===== config.mk =====
export PLATFORM = asap7
export DESIGN_NAME = mmio_bridge
export DESIGN_NICKNAME = d
export VERILOG_FILES = /design/src/rtl/mmio_bridge.sv
export SDC_FILE = /design/constraint.sdc
export NUM_CORES = 1
export LEC_CHECK = 0
export ABC_AREA = 1
export BUFFER_PORTS_ARGS = -buffer_cell BUFx2_ASAP7_75t_R
export CORE_ASPECT_RATIO = 1.2
export CORE_MARGIN = 1
export CORE_UTILIZATION = 48
export CORNER = BC
export DETAILED_ROUTE_END_ITERATION = 7
export HOLD_SLACK_MARGIN = 10.0
export PLACE_DENSITY = 0.79
export RECOVER_POWER = 25
export REMOVE_ABC_BUFFERS = 1
export SYNTH_ARGS = -nofsm -noshare
export SYNTH_HDL_FRONTEND = slang
export SYNTH_SLANG_ARGS = --single-unit

===== constraint.sdc =====
# times in ps, capacitances in fF
create_clock -name clk -period 195 [get_ports clk]
set_input_delay 19.5 -clock clk [delete_from_list [all_inputs] [get_ports clk]]
set_output_delay 19.5 -clock clk [all_outputs]
set_load 5 [all_outputs]

===== src/rtl/mmio_bridge.sv =====
// Bridge from a core load/store port onto a memory-mapped output window.
// Each accepted request is checked, issued for one cycle, then answered until the core takes it.
module mmio_bridge #(
    parameter logic [31:0] OUTPUT_BASE = 32'hFFFF_0000,
    parameter logic [31:0] OUTPUT_SPAN = 32'h0000_0100
) (
    input  logic        clk,
    input  logic        rst_n,
    input  logic        req_valid,
    output logic        req_ready,
    input  logic        req_write,
    input  logic [31:0] req_addr,
    input  logic [31:0] req_wdata,
    input  logic [1:0]  req_size,
    output logic        rsp_valid,
    input  logic        rsp_ready,
    output logic [31:0] rsp_rdata,
    output logic        rsp_error,
    output logic [31:0] output_address,
    output logic [31:0] output_in,
    output logic [1:0]  output_size,
    output logic        output_write_enable,
    input  logic [31:0] output_out,
    output logic [15:0] err_count
);

    typedef enum logic [1:0] {IDLE, ISSUE, RESP} state_t;

    state_t      state;
    state_t      next_state;
    logic        cap_write;
    logic        accept;
    logic        in_window;
    logic        misaligned;
    logic        req_error;
    logic [32:0] win_lo;
    logic [32:0] win_hi;

    function automatic logic [31:0] size_mask(input logic [1:0] size);
        case (size)
            2'd0:    return 32'h0000_00FF;
            2'd1:    return 32'h0000_FFFF;
            default: return 32'hFFFF_FFFF;
        endcase
    endfunction

    assign accept = req_valid && req_ready;

    // Window bounds are computed 33 bits wide so a window touching the top of memory cannot wrap.
    always_comb begin
        win_lo    = {1'b0, OUTPUT_BASE};
        win_hi    = win_lo + {1'b0, OUTPUT_SPAN};
        in_window = ({1'b0, req_addr} >= win_lo) && ({1'b0, req_addr} < win_hi);
        case (req_size)
            2'd1:    misaligned = req_addr[0];
            2'd2:    misaligned = (req_addr[1:0] != 2'b00);
            2'd3:    misaligned = 1'b1;
            default: misaligned = 1'b0;
        endcase
        req_error = !in_window || misaligned;
    end

    always_ff @(posedge clk or negedge rst_n) begin
        if (!rst_n) begin
            state <= IDLE;
        end else begin
            state <= next_state;
        end
    end

    always_comb begin
        next_state = state;
        case (state)
            IDLE:    if (accept) next_state = req_error ? RESP : ISSUE;
            ISSUE:   next_state = RESP;
            RESP:    if (rsp_ready) next_state = IDLE;
            default: next_state = IDLE;
        endcase
    end

    always_comb begin
        req_ready           = (state == IDLE);
        rsp_valid           = (state == RESP);
        output_write_enable = (state == ISSUE) && cap_write;
    end

    // Load data is taken from the output map on the edge that leaves ISSUE.
    always_ff @(posedge clk or negedge rst_n) begin
        if (!rst_n) begin
            cap_write      <= 1'b0;
            output_address <= '0;
            output_in      <= '0;
            output_size    <= '0;
            rsp_rdata      <= '0;
            rsp_error      <= 1'b0;
            err_count      <= '0;
        end else if (accept) begin
            cap_write      <= req_write;
            output_address <= req_addr - OUTPUT_BASE;
            output_in      <= req_wdata & size_mask(req_size);
            output_size    <= req_size;
            rsp_rdata      <= '0;
            rsp_error      <= req_error;
            if (req_error && (err_count != 16'hFFFF)) begin
                err_count <= err_count + 16'd1;
            end
        end else if (state == ISSUE) begin
            rsp_rdata <= cap_write ? 32'h0
                       : ((output_out >> {output_address[1:0], 3'b000}) & size_mask(output_size));
        end
    end

endmodule


* Yosys cells after proc, flatten, opt, wreduce, memory -nomap -nowiden
Index checks and enable logic that the tools add are counted.
Widths: inputs -> output; s select.
** Operators by class
- Add/subtract/negate cells :: 2
- Order comparisons :: 2
- Equality and inequality tests :: 9
- Shift-type cells :: 1
- Multiplexer cells :: 13
- Bitwise gates (word level) :: 2
- Reductions and logical operators :: 13
** Operators with widths (number)
- $mux 32 :: 6
- $pmux 32 s2 :: 2
- $and 32x32->32 :: 2
- $ge 32x32->1 const B :: 1
- $lt 32x32->1 const B :: 1
- $shr 32x5->32 :: 1
- $sub 32x32->32 const B :: 1
- $add 16x1->16 const B :: 1
- $ne 16x16->1 const B :: 1
- $eq 2x1->1 const B :: 3
- $eq 2x2->1 const B :: 3
- $logic_not 2->1 :: 3
- $mux 2 :: 3
- $pmux 2 s3 :: 1
- $logic_and 1x1->1 :: 4
- $ne 2x1->1 const B :: 2
- $reduce_and 2->1 :: 2
- $reduce_bool 2->1 :: 2
- $pmux 1 s3 :: 1
- $logic_not 1->1 :: 1
- $logic_or 1x1->1 :: 1
** Storage, ports and cells
- Flip-flop bits (word level) :: 118
- Input port bits :: 103

* Logic depth before layout (Yosys ltp)
Gate-level depths: netlist of run 1.
- Depth in word-level cells :: 8
- Gate-level depth with buffers :: 9
- Gate-level depth less buffers :: 8

* Least setup slack after synthesis of run 1
Ideal clock, no wire load.
- Kind :: reg2reg
- From :: reg err_count[0]
- To :: reg err_count[10]
- Setup time :: 15.0 ps
- Arrival time :: 191.0 ps
- Data required time :: 180.0 ps
- Path slack :: -11.1 ps
- Stages on the path, launching flop included :: 10
- Cell sequence :: DFFASRHQNx1 -> NOR2x2 -> NAND2x2 -> NOR3x2 -> NAND3x2 -> NOR2x2 -> NOR2x2 -> INVx3 -> BUFx6f -> OAI21x1
** Between the ends
- Longest elaborated chain between the ends :: 3
** RTL lines
- from (decl) :: RTL line 24 : output logic [15:0] err_count
- from (signal assigned) :: RTL line 105 : err_count <= err_count + 16'd1;
- parallel branches: the longest is 3 deep, another holds $add 16x1->16
Several ways; the timed one is not identified.
A chain may end at the register's enable or synchronous reset.

* Worst setup path in the final report of run 1
- From :: reg state[0]
- To :: reg output_in[9]
** Between the ends
- Longest elaborated chain between the ends :: 2
** RTL lines
- from (decl) :: RTL line 29 : state_t state;
- from (signal assigned) :: RTL line 67 : state <= next_state;
- $logic_not 2->1 :: RTL line 82 : req_ready = (state == IDLE);
- $logic_and 1x1->1 :: RTL line 47 : assign accept = req_valid && req_ready;
- to (signal assigned) :: RTL line 100 : output_in <= req_wdata & size_mask(req_size);
- to (decl) :: RTL line 20 : output logic [31:0] output_in,
Every way passes these cells.

==> reports/metrics.cfg, run 1 <==
[status]
status = finished clean

[cts]
root_buffer = BUFx4
cts_buffers = 17
clk_pin_slew_worst_paths_ps = 11
htreeDepth = 4
clkSinkCount = 118
cts_tree = built
cts_buffer_depth = 2
clk_latency_ps = 62

[route]
viasPerCell = 6.243
route.m3.wl_um = 1478
drc = 0
dr_wl_m4_um = 319
wl_per_cell_um = 1.884
first_pass_iters = 4
wirelength_um = 2757
vias = 9133
ant_nets = 0
wirelength_m2_um = 820
detail_route.iter0.violations = 213

[setup_path]
r2r_cells = 7
path_cells = AND2x4 -> NAND2x2 -> INVx1 -> BUFx4f -> AND3x1 -> BUFx2 -> AO21x1
cp_data_required_time_ps = 242
cp_data_arrival_time_ps = 238
cp_slowest_cell = DFFASRHQNx1
critPathMaxFanout = 19
regToRegSetupSlack_ps = 4
cp-endpoint = output_in[9]
critPathKind = reg2reg
r2r_start = state[0]
cp-end-kind = flip-flop
startpoint_type = flip-flop
cpPeakStageDelay_ps = 46
r2r-end = output_in[9]
startpoint = state[0]

[floorplanning]
die_h_um = 17.22
start_util = 0.4849
coreArea_um2 = 191.1
die-area_um2 = 252.8
io_pins = 221
fp.dieW_um = 14.68
num_rows = 56

[synth]
syn_area_per_cell_um2 = 0.1389
synth_most_common_cell = INVx1
synthesis.area_um2 = 92.64
yosysUniqueCellTypes = 32
syn_inst = 667
async_reset_ff_frac = 1.000
synth_area_leaders = DFFASRHQNx1 48%, AO21x1 9.1%, INVx1 6.3%
ys_seq_elements = 118
synth_flop_cell = DFFASRHQNx1
synth_top_area_frac = 0.4828
synth_top_area_cell = DFFASRHQNx1
synth.top_cells.by_count = 134 x INVx1, 118 x DFFASRHQNx1, 96 x AO21x1
yosys_warnings = 1
yosysSeqAreaShare = 0.4828

[flow_run]
maxCapViolCount = 0

[timing]
worst_slew_pin_slew_ps = 121.4
fin_skew_ps = 3.806
post-route-period-util = 0.9813
drv_slew = 0
fmax_ghz = 5.226
finalCriticalPeriod_ps = 191.4
finalHoldViolCount = 0
slew_headroom = 0.6206
finalSetupViolCount = 0

[power_and_ir_drop]
leakagePower_nw = 74.83
max-vdd-ir-drop_uv = 8738
cellPowerDensity_mw_per_mm2 = 22860

[layout]
layout.cells.non_filler = 1463
multi_input_area_um2 = 39.25
area_delta_synth_final_pct = 58.44
antenna_cells = 0
n_fill_cell = 828
drive_above_1_share = 0.5115
fin_util = 0.7682
final_nets = 1441
ff_latch_area_um2 = 44.73

[placement]
portBuffers = 220
place_inst = 1117
gp_congestion = 0.5669
hpwl_um = 1638

[grt]
grt_max_degree = 34
grt_usage = 0.1249
grt_overflow = 0
grt_first_pass_wirelength_um = 4035
first_global_vias = 8491

[hold_path]
hold_path.class = in2reg

[layer usage]
layer | track usage | share of wire | vias to the layer above
M2 | 0.2462 | 0.30 | 4813
M6 | 0 | 0 | 0
M4 | 0.03883 | 0.12 | 161
M1 | - | - | 3378
M5 | 0.04653 | 0.050 | 0
M7 | 0 | 0 | -
M3 | 0.2760 | 0.54 | 781
[kinds of logic (layout without fill, tap and decap cells)]
kind of cell / count (synthesis) / after routing / synth area share
xor+xnor: 15 / 15 / 0.02597
buf+inv: 172 / 739 / 0.09364
simple gates: 155 / 155 / 0.1659
other cells: 1 / 118 / 0.0004721
compound gates: 206 / 206 / 0.2312
flops: 118 / 118 / 0.4828
[worst max-delay path: cells and delay by family (launching register included)]
family | cells | cell delay [ps]
AND/OR/NAND/NOR | 3 | 55
flip-flops | 1 | 46
buffers and inverters | 3 | 58
AO/OA/AOI/OAI | 1 | 12
[placed cells by master (no fill, tap or decap), drive strengths merged]
| cell type | count |
|---|---|
| AOI21 | 2 |
| AO21 | 96 |
| OA21 | 29 |
| AND2 | 25 |
| XOR2 | 14 |
| NOR3 | 7 |
| AND3 | 55 |
| BUF | 586 |
| AND4 | 3 |
| AO22 | 34 |
| CKINVDC | 3 |
| DFFASRHQN | 118 |
| NAND2 | 28 |
| NAND3 | 4 |
| OA211 | 1 |
| OAI21 | 40 |
| OAI22 | 4 |
| TIEHI | 118 |
| NOR2 | 31 |
| XNOR2 | 1 |
| INV | 150 |
| OR2 | 1 |
| OR4 | 1 |
[area by class of cell]
cell class | instances | area share
Clock buffer | 19 | 0.02612
Clock inverter | 13 | 0.01351
Inverter | 140 | 0.04281
Multi-Input combinational cell | 376 | 0.2674
Sequential cell | 118 | 0.3048
Tap cell | 112 | 0.02225
Tie cell | 118 | 0.03516
Timing Repair Buffer | 567 | 0.2880
[worst min-delay path by stage]
stage,startpoint,to,slack [ps],depth (start not counted)
2_1_floorplan,rst_n,cap_write,3,0
3_3_place_gp,req_wdata[28],output_in[28],33,2
3_5_place_dp,req_wdata[30],output_in[30],33,2
4_1_cts,req_addr[20],output_address[20],-14,4
5_1_grt,req_addr[28],output_address[28],10,5
6_report,req_addr[28],output_address[28],11,5
[power breakdown]
part / total [W] / switching, W / internal (W)
clock network: 0.00107 / 0.000470 / 0.000604
logic: 0.00137 / 0.000751 / 0.000616
registers: 0.000913 / 0.0000629 / 0.000851
total: 0.00336 / 0.00128 / 0.00207
[stage by stage]
stage          hold WS [ps]  total power [W]  TNS, ps  instance area [um2]  setup WS, ps
6_report              11.34         0.003356        0                146.8         3.649
5_1_grt               9.807         0.003440   -3.193                146.8        -1.128
4_1_cts              -14.05         0.003273        0                140.6        0.3507
3_5_place_dp          33.19         0.002057        0                117.7         4.889
3_3_place_gp          32.98         0.002051        0                117.7         7.878
2_1_floorplan         2.597         0.001708   -11080                95.31        -249.0
[timing repair]
item / in CTS / in global routing
endpoints found under the hold margin: 136 / 61
setup endpoints to repair: 1 / 21
pin swaps: 0 / 2
hold buffers: 231 / 80
setup buffers: 1 / 2
gates resized for setup: 4 / 15
[state kept, by name (all words and copies together) (netlist names)]
signal	cells
output_address	32
output_in	32
rsp_rdata	32
err_count	16
output_size	2
state	2
cap_write	1
rsp_error	1
(Power assumes the default switching activity.)
==> inputs of run 2 (changes only) <==
BUFFER_PORTS_ARGS = -buffer_cell BUFx4_ASAP7_75t_R   (was -buffer_cell BUFx2_ASAP7_75t_R)
CORE_UTILIZATION = 53   (was 48)
PLACE_DENSITY = 0.82   (was 0.79)
SETUP_SLACK_MARGIN = 5.0   (was default)
clock period = 180 ps   (was 195 ps; I/O delays follow)
==> reports/metrics.cfg, run 2 (same netlist as run 1, synthesis figures left out) <==
[layout]
layout.cells.non_filler = 1461  ; was 1463
final_nets = 1445  ; was 1441
n_fill_cell = 516  ; was 828
final_common_cell = BUFx2  ; unchanged
area_delta_synth_final_pct = 68.51  ; was 58.44%
fin_util = 0.9059  ; was 0.7682
largest_registers = output_address (32), output_in (32), rsp_rdata (32)  ; unchanged
layout_common_cells = 268 x BUFx2, 206 x BUFx4, 120 x INVx1, 118 x DFFASRHQNx1, 118 x TIEHIx1  ; was 533 x BUFx2, 131 x INVx1, 118 x DFFASRHQNx1, 118 x TIEHIx1, 96 x AO21x1
drive_above_1_share = 0.5255  ; was 0.5115
antenna_cells = 0  ; unchanged

[setup_path]
cpPeakStageDelay_ps = 47  ; was 46 ps
path_cells = BUFx3 -> INVx2 -> AND3x1 -> BUFx6f  ; was AND2x4 -> NAND2x2 -> INVx1 -> BUFx4f -> AND3x1 -> BUFx2 -> AO21x1
regToRegSetupSlack_ps = -5  ; was 4 ps
critPathMaxFanout = 2  ; was 19
cp_data_arrival_time_ps = 172  ; was 238 ps
startpoint = state[0]  ; unchanged
r2r_cells = 8  ; was 7
r2r-end = rsp_rdata[11]  ; was output_in[9]
r2r_start = state[0]  ; unchanged
cp_data_required_time_ps = 162  ; was 242 ps
cp-endpoint = output_write_enable  ; was output_in[9]
critPathKind = reg2out  ; was reg2reg
cp-end-kind = primary output  ; was flip-flop
cp_slowest_cell = DFFASRHQNx1  ; unchanged
startpoint_type = flip-flop  ; unchanged

[timing]
post-route-period-util = 1.055
slew_headroom = 0.6930  ; was 0.6206
rsz0062_at_grt = true
finalHoldViolCount = 0  ; unchanged
drv_slew = 0  ; unchanged
worst_slew_pin_slew_ps = 98.23  ; was 121.4 ps
finalCriticalPeriod_ps = 189.8
finalSetupTns_ps = -75.02  ; was 0 ps
finalSetupViolCount = 33  ; was 0
fin_ws_ps = -9.824  ; was 3.649 ps
fmax_ghz = 5.268
fin_hold_ws_ps = 11.55  ; was 11.34 ps
fin_skew_ps = 3.763  ; was 3.806 ps

[status]
status = complete, but fails checks  ; was finished clean
violations = setup timing

[cts]
clkSinkCount = 118  ; unchanged
htreeDepth = 4  ; unchanged
clk_pin_slew_worst_paths_ps = 12  ; was 11 ps
cts_tree = built  ; unchanged
root_buffer = BUFx4  ; unchanged
clk_latency_ps = 62  ; about the same
cts_buffers = 17  ; unchanged
cts_buffer_depth = 2  ; unchanged

[grt]
grt_usage = 0.1562  ; was 0.1249
first_global_vias = 8754  ; was 8491
grt_max_degree = 50  ; was 34
grt_first_pass_wirelength_um = 4498  ; was 4035 um
grt_overflow = 0  ; unchanged

[route]
dr_wl_m4_um = 482  ; was 319 um
vias = 9804  ; was 9133
detail_route.iter0.violations = 165  ; was 213
drc = 0  ; unchanged
first_pass_iters = 4  ; unchanged
route.m3.wl_um = 1735  ; was 1478 um
wirelength_um = 3323  ; was 2757 um
viasPerCell = 6.710  ; was 6.243
wirelength_m2_um = 876  ; was 820 um
wl_per_cell_um = 2.274  ; was 1.884 um
ant_nets = 0  ; unchanged

[floorplanning]
die_h_um = 16.48  ; was 17.22 um
start_util = 0.5376  ; was 0.4849
fp.dieW_um = 14.07  ; was 14.68 um
num_rows = 53  ; was 56
die-area_um2 = 231.9  ; was 252.8 um2
coreArea_um2 = 172.3  ; was 191.1 um2
io_pins = 221  ; unchanged

[placement]
hpwl_um = 1646  ; was 1638 um
place_inst = 1129  ; was 1117
dp_slack_ps = -0.7447  ; was 4.889 ps
gp_congestion = 0.5689  ; was 0.5669
portBuffers = 220  ; unchanged

[power_and_ir_drop]
seqPwrFrac = 0.256  ; was 0.272
pwr-share-comb = 0.439  ; was 0.408
pwr-share-clk = 0.306  ; was 0.320
max-vdd-ir-drop_uv = 8548  ; was 8738 uV
swShare = 0.3674  ; was 0.3827
leakagePower_nw = 88.34  ; was 74.83 nW
cellPowerDensity_mw_per_mm2 = 25020  ; was 22860 mW/mm2
p_int_w = 0.002471  ; was 0.002071 W
power.switching_w = 0.001435  ; was 0.001284 W

[flow_run]
maxCapViolCount = 0  ; unchanged

[hold_path]
hold_path.class = in2reg  ; unchanged

-- run 2: changes by cell type in the layout (fill, tap and decap cells not counted), sizes merged --
cell / previous run / this run
CKINVDC: 3 / 2
BUF: 586 / 591
-- run 2: layer usage --
metal / part of all wire / GRT usage / up-vias
M1: - / - / 3387
M2: 0.26 / 0.3026 / 5063
M3: 0.52 / 0.3502 / 1112
M4: 0.15 / 0.05094 / 238
M5: 0.067 / 0.05527 / 2
M6: 0 / 0 / 2
M7: 0.0015 / 0.002237 / -
-- run 2: metrics by stage --
stage          area (um2)  total power, W
2_1_floorplan       95.31        0.001850
3_3_place_gp        125.8        0.002366
3_5_place_dp        125.8        0.002373
4_1_cts             151.2        0.003748
5_1_grt             156.1        0.003979
6_report            156.1        0.003906
-- run 2: how the worst min path moves through the flow --
stage	cells past startpoint	start	to	slack, ps
2_1_floorplan	0	rst_n	cap_write	1
6_report	5	output_out[30]	rsp_rdata[30]	12
4_1_cts	4	req_wdata[22]	output_in[22]	-3
3_5_place_dp	1	rst_n	output_address[18]	28
5_1_grt	5	req_wdata[24]	output_in[24]	9
3_3_place_gp	1	rst_n	output_address[18]	28
-- run 2: cell type report --
cell class | count | area [um2] | share of cell area
inverter | 140 | 6.532 | 0.04184
clock buffer | 21 | 4.243 | 0.02718
tap | 106 | 3.091 | 0.01980
sequential | 118 | 44.73 | 0.2865
tie | 118 | 5.161 | 0.03306
multi-input combinational | 376 | 39.51 | 0.2531
clock inverter | 11 | 1.443 | 0.009246
timing repair buffer | 570 | 51.31 | 0.3287
timing repair inverter | 1 | 0.08748 | 0.0005604
-- run 2: power by group through the flow --
| stage | clock (W) | combinational (W) | sequential [W] |
|---|---|---|---|
| after floorplan | 0 | 0.000831 | 0.00102 |
| final | 0.00119 | 0.00171 | 0.000999 |
| after global routing | 0.00122 | 0.00175 | 0.00100 |
| after CTS | 0.00118 | 0.00158 | 0.000987 |
| after global placement | 0 | 0.00136 | 0.00100 |
| after detailed placement | 0 | 0.00137 | 0.00100 |
-- run 2: worst max-delay path: cells and delay by family (launching register included) --
family / cells / cell delay [ps]
buf+inv: 3 / 41
flops: 1 / 47
simple gates: 1 / 21
-- run 2: timing repair --
action                                  4_1_cts  5_1_grt
setup buffers                                12       17
hold buffers                                236       26
resized for setup                            45       39
endpoints found under the setup margin       49       94
hold endpoints to repair                    218       24
gates cloned                                  4        5
pin swaps                                     6        1
==> inputs of run 3 (changes only) <==
--- a/config.mk
+++ b/config.mk
@@ -10,9 +10,9 @@
 export CORE_ASPECT_RATIO = 1.2
 export CORE_MARGIN = 1
-export CORE_UTILIZATION = 53
+export CORE_UTILIZATION = 48
 export CORNER = BC
 export DETAILED_ROUTE_END_ITERATION = 7
 export HOLD_SLACK_MARGIN = 10.0
-export PLACE_DENSITY = 0.82
+export PLACE_DENSITY = 0.79
 export RECOVER_POWER = 25
 export REMOVE_ABC_BUFFERS = 1
==> constraint.sdc (replaced) <==
# times in ps, capacitances in fF
create_clock -name clk -period 170 [get_ports clk]
set_input_delay 8.5 -clock clk [delete_from_list [all_inputs] [get_ports clk]]
set_output_delay 8.5 -clock clk [all_outputs]
set_load 5 [all_outputs]
==> reports/metrics.cfg, run 3 (same netlist as run 1, synthesis figures left out) <==
[timing]
slew_headroom = 0.6610  ; was 0.6930
finalHoldViolCount = 0  ; unchanged
finalSetupViolCount = 42  ; was 33
worst_slew_pin_slew_ps = 108.5  ; was 98.23 ps
drv_slew = 0  ; unchanged
fin_skew_ps = 3.024  ; was 3.763 ps
rsz0062_at_grt = true  ; unchanged
fin_hold_ws_ps = 11.45  ; was 11.55 ps
post-route-period-util = 1.080
finalCriticalPeriod_ps = 183.6
fin_ws_ps = -13.63  ; was -9.824 ps
fmax_ghz = 5.446

[cts]
cts_tree = built  ; unchanged
clk_pin_slew_worst_paths_ps = 12  ; about the same
htreeDepth = 4  ; unchanged
cts_buffers = 17  ; unchanged
clkSinkCount = 118  ; unchanged
cts_buffer_depth = 2  ; unchanged
root_buffer = BUFx4  ; unchanged
clk_latency_ps = 63  ; was 62 ps

[route]
first_pass_iters = 3  ; was 4
wl_per_cell_um = 2.180  ; was 2.274 um
drc = 0  ; unchanged
route.m3.wl_um = 1866  ; was 1735 um
vias = 10130  ; was 9804
ant_nets = 0  ; unchanged
wirelength_um = 3433  ; was 3323 um
viasPerCell = 6.434  ; was 6.710
wirelength_m2_um = 896  ; was 876 um
dr_wl_m4_um = 421  ; was 482 um
detail_route.iter0.violations = 191  ; was 165

[placement]
gp_congestion = 0.5635  ; was 0.5689
portBuffers = 220  ; unchanged
place_inst = 1145  ; was 1129
hpwl_um = 1699  ; was 1646 um

[floorplanning]
coreArea_um2 = 191.1  ; was 172.3 um2
fp.dieW_um = 14.68  ; was 14.07 um
start_util = 0.4849  ; was 0.5376
num_rows = 56  ; was 53
die-area_um2 = 252.8  ; was 231.9 um2
io_pins = 221  ; unchanged
die_h_um = 17.22  ; was 16.48 um

[layout]
area_delta_synth_final_pct = 79.02  ; was 68.51%
antenna_cells = 0  ; unchanged
drive_above_1_share = 0.5714  ; was 0.5255
final_nets = 1553  ; was 1445
layout_common_cells = 358 x BUFx2, 205 x BUFx4, 119 x INVx1, 118 x DFFASRHQNx1, 118 x TIEHIx1  ; was 268 x BUFx2, 206 x BUFx4, 120 x INVx1, 118 x DFFASRHQNx1, 118 x TIEHIx1
layout.cells.non_filler = 1575  ; was 1461
largest_registers = output_address (32), output_in (32), rsp_rdata (32)  ; unchanged
final_common_cell = BUFx2  ; unchanged
n_fill_cell = 607  ; was 516
ff_latch_area_um2 = 44.73  ; unchanged
multi_input_area_um2 = 39.85  ; was 39.51 um2

[power_and_ir_drop]
cellPowerDensity_mw_per_mm2 = 25080  ; was 25020 mW/mm2
seqPwrFrac = 0.254  ; was 0.256
pwr-share-comb = 0.458  ; was 0.439
swShare = 0.3767  ; was 0.3674
p_int_w = 0.002593  ; was 0.002471 W
leakagePower_nw = 95.79  ; was 88.34 nW
pwr-share-clk = 0.289  ; was 0.306
p_total_w = 0.004160  ; was 0.003906 W
power.switching_w = 0.001567  ; was 0.001435 W
max-vdd-ir-drop_uv = 9496  ; was 8548 uV

[setup_path]
r2r_start = err_count[3]  ; was state[0]
critPathKind = reg2reg  ; was reg2out
critPathMaxFanout = 4  ; was 2
cp-endpoint = err_count[9]  ; was output_write_enable
r2r-end = err_count[9]  ; was rsp_rdata[11]
cp_data_arrival_time_ps = 231  ; was 172 ps
startpoint_type = flip-flop  ; unchanged
cp_data_required_time_ps = 218  ; was 162 ps
cp-end-kind = flip-flop  ; was primary output
r2r_cells = 8  ; unchanged
startpoint = err_count[3]  ; was state[0]
regToRegSetupSlack_ps = -14  ; was -5 ps

[grt]
grt_overflow = 0  ; unchanged
grt_max_degree = 33  ; was 50
grt_usage = 0.1307  ; was 0.1562
grt_first_pass_wirelength_um = 4223  ; was 4498 um
first_global_vias = 8674  ; was 8754

[flow_run]
maxCapViolCount = 0  ; unchanged

[hold_path]
hold_path.class = in2reg  ; unchanged

[status]
status = complete, but fails checks  ; unchanged
violations = setup timing  ; unchanged

run 3: changes by cell type in the layout (fill, tap and decap cells not counted), moves of 4 or more:
cell     delta
AO22x1     -15
BUFx3       +8
INVx4       -4
AO22x2     +15
BUFx12f     +5
INVx3       +4
BUFx2      +90
BUFx6f      +8
run 3: metrics by stage:
stage	worst slack [ps]	util	cell area [um2]	setup TNS, ps
after floorplan	-274.0	-	95.31	-14019
after global placement	-8.460	0.6654	127.1	-115.1
after detailed placement	-11.15	0.6654	127.1	-169.3
after CTS	-11.66	0.7982	152.5	-212.1
after global routing	-20.34	0.8681	165.8	-560.9
final	-13.63	0.8681	165.8	-338.5
run 3: worst min path at each step:
stage                   start  slack, ps  depth (start not counted)                  to
2_1_floorplan           rst_n         -8                          0           cap_write
3_3_place_gp            rst_n         21                          1       output_in[31]
3_5_place_dp            rst_n         20                          1       output_in[31]
4_1_cts          req_addr[18]        -18                          4  output_address[18]
5_1_grt        output_out[19]         10                          6       rsp_rdata[11]
6_report          req_addr[2]         11                          6   output_address[2]
run 3: area by class of cell:
| class | instances | area share |
|---|---|---|
| repair buffers | 678 | 0.3640 |
| flip-flops and latches | 118 | 0.2697 |
| multi-input cells | 376 | 0.2403 |
| inverters | 140 | 0.03965 |
| tie cells | 118 | 0.03112 |
| clock buffers | 18 | 0.02171 |
| well taps | 112 | 0.01969 |
| clock inverters | 14 | 0.01336 |
| repair inverters | 1 | 0.0005275 |
run 3: per-layer routing:
metal  part of all wire  up-vias  GRT usage
M1                    -     3602          -
M2                 0.26     5258     0.2499
M3                 0.54     1029     0.2915
M4                 0.12      244    0.04723
M5                0.072        0    0.04637
M6                    0        0          0
M7                    0        -          0
run 3: worst max-delay path, cell delays in order, from the launching register on:
cell and delay [ps]:
DFFASRHQNx1 47, NOR2x1 15, NAND2x2 17, NOR3x2 15, BUFx3 20, NAND2x1 13
NOR2x1 11, XOR2x2 21, OAI21x1 9
run 3: repair_timing:
item                       in CTS  in global routing
hold buffers                  239                122
pin swaps                       6                 31
gates resized for setup        48                 74
setup buffers                   9                 21
setup endpoints to repair      87                 89
hold endpoints to repair      219                 77
cloned                          3                  7
run 3: power by group through the flow:
| stage | clock, W | combinational, W | sequential [W] |
|---|---|---|---|
| 6_report | 0.00120 | 0.00190 | 0.00106 |
| 2_1_floorplan | 0 | 0.000880 | 0.00108 |
| 3_5_place_dp | 0 | 0.00147 | 0.00106 |
| 4_1_cts | 0.00119 | 0.00168 | 0.00104 |
| 5_1_grt | 0.00124 | 0.00195 | 0.00106 |
| 3_3_place_gp | 0 | 0.00146 | 0.00106 |
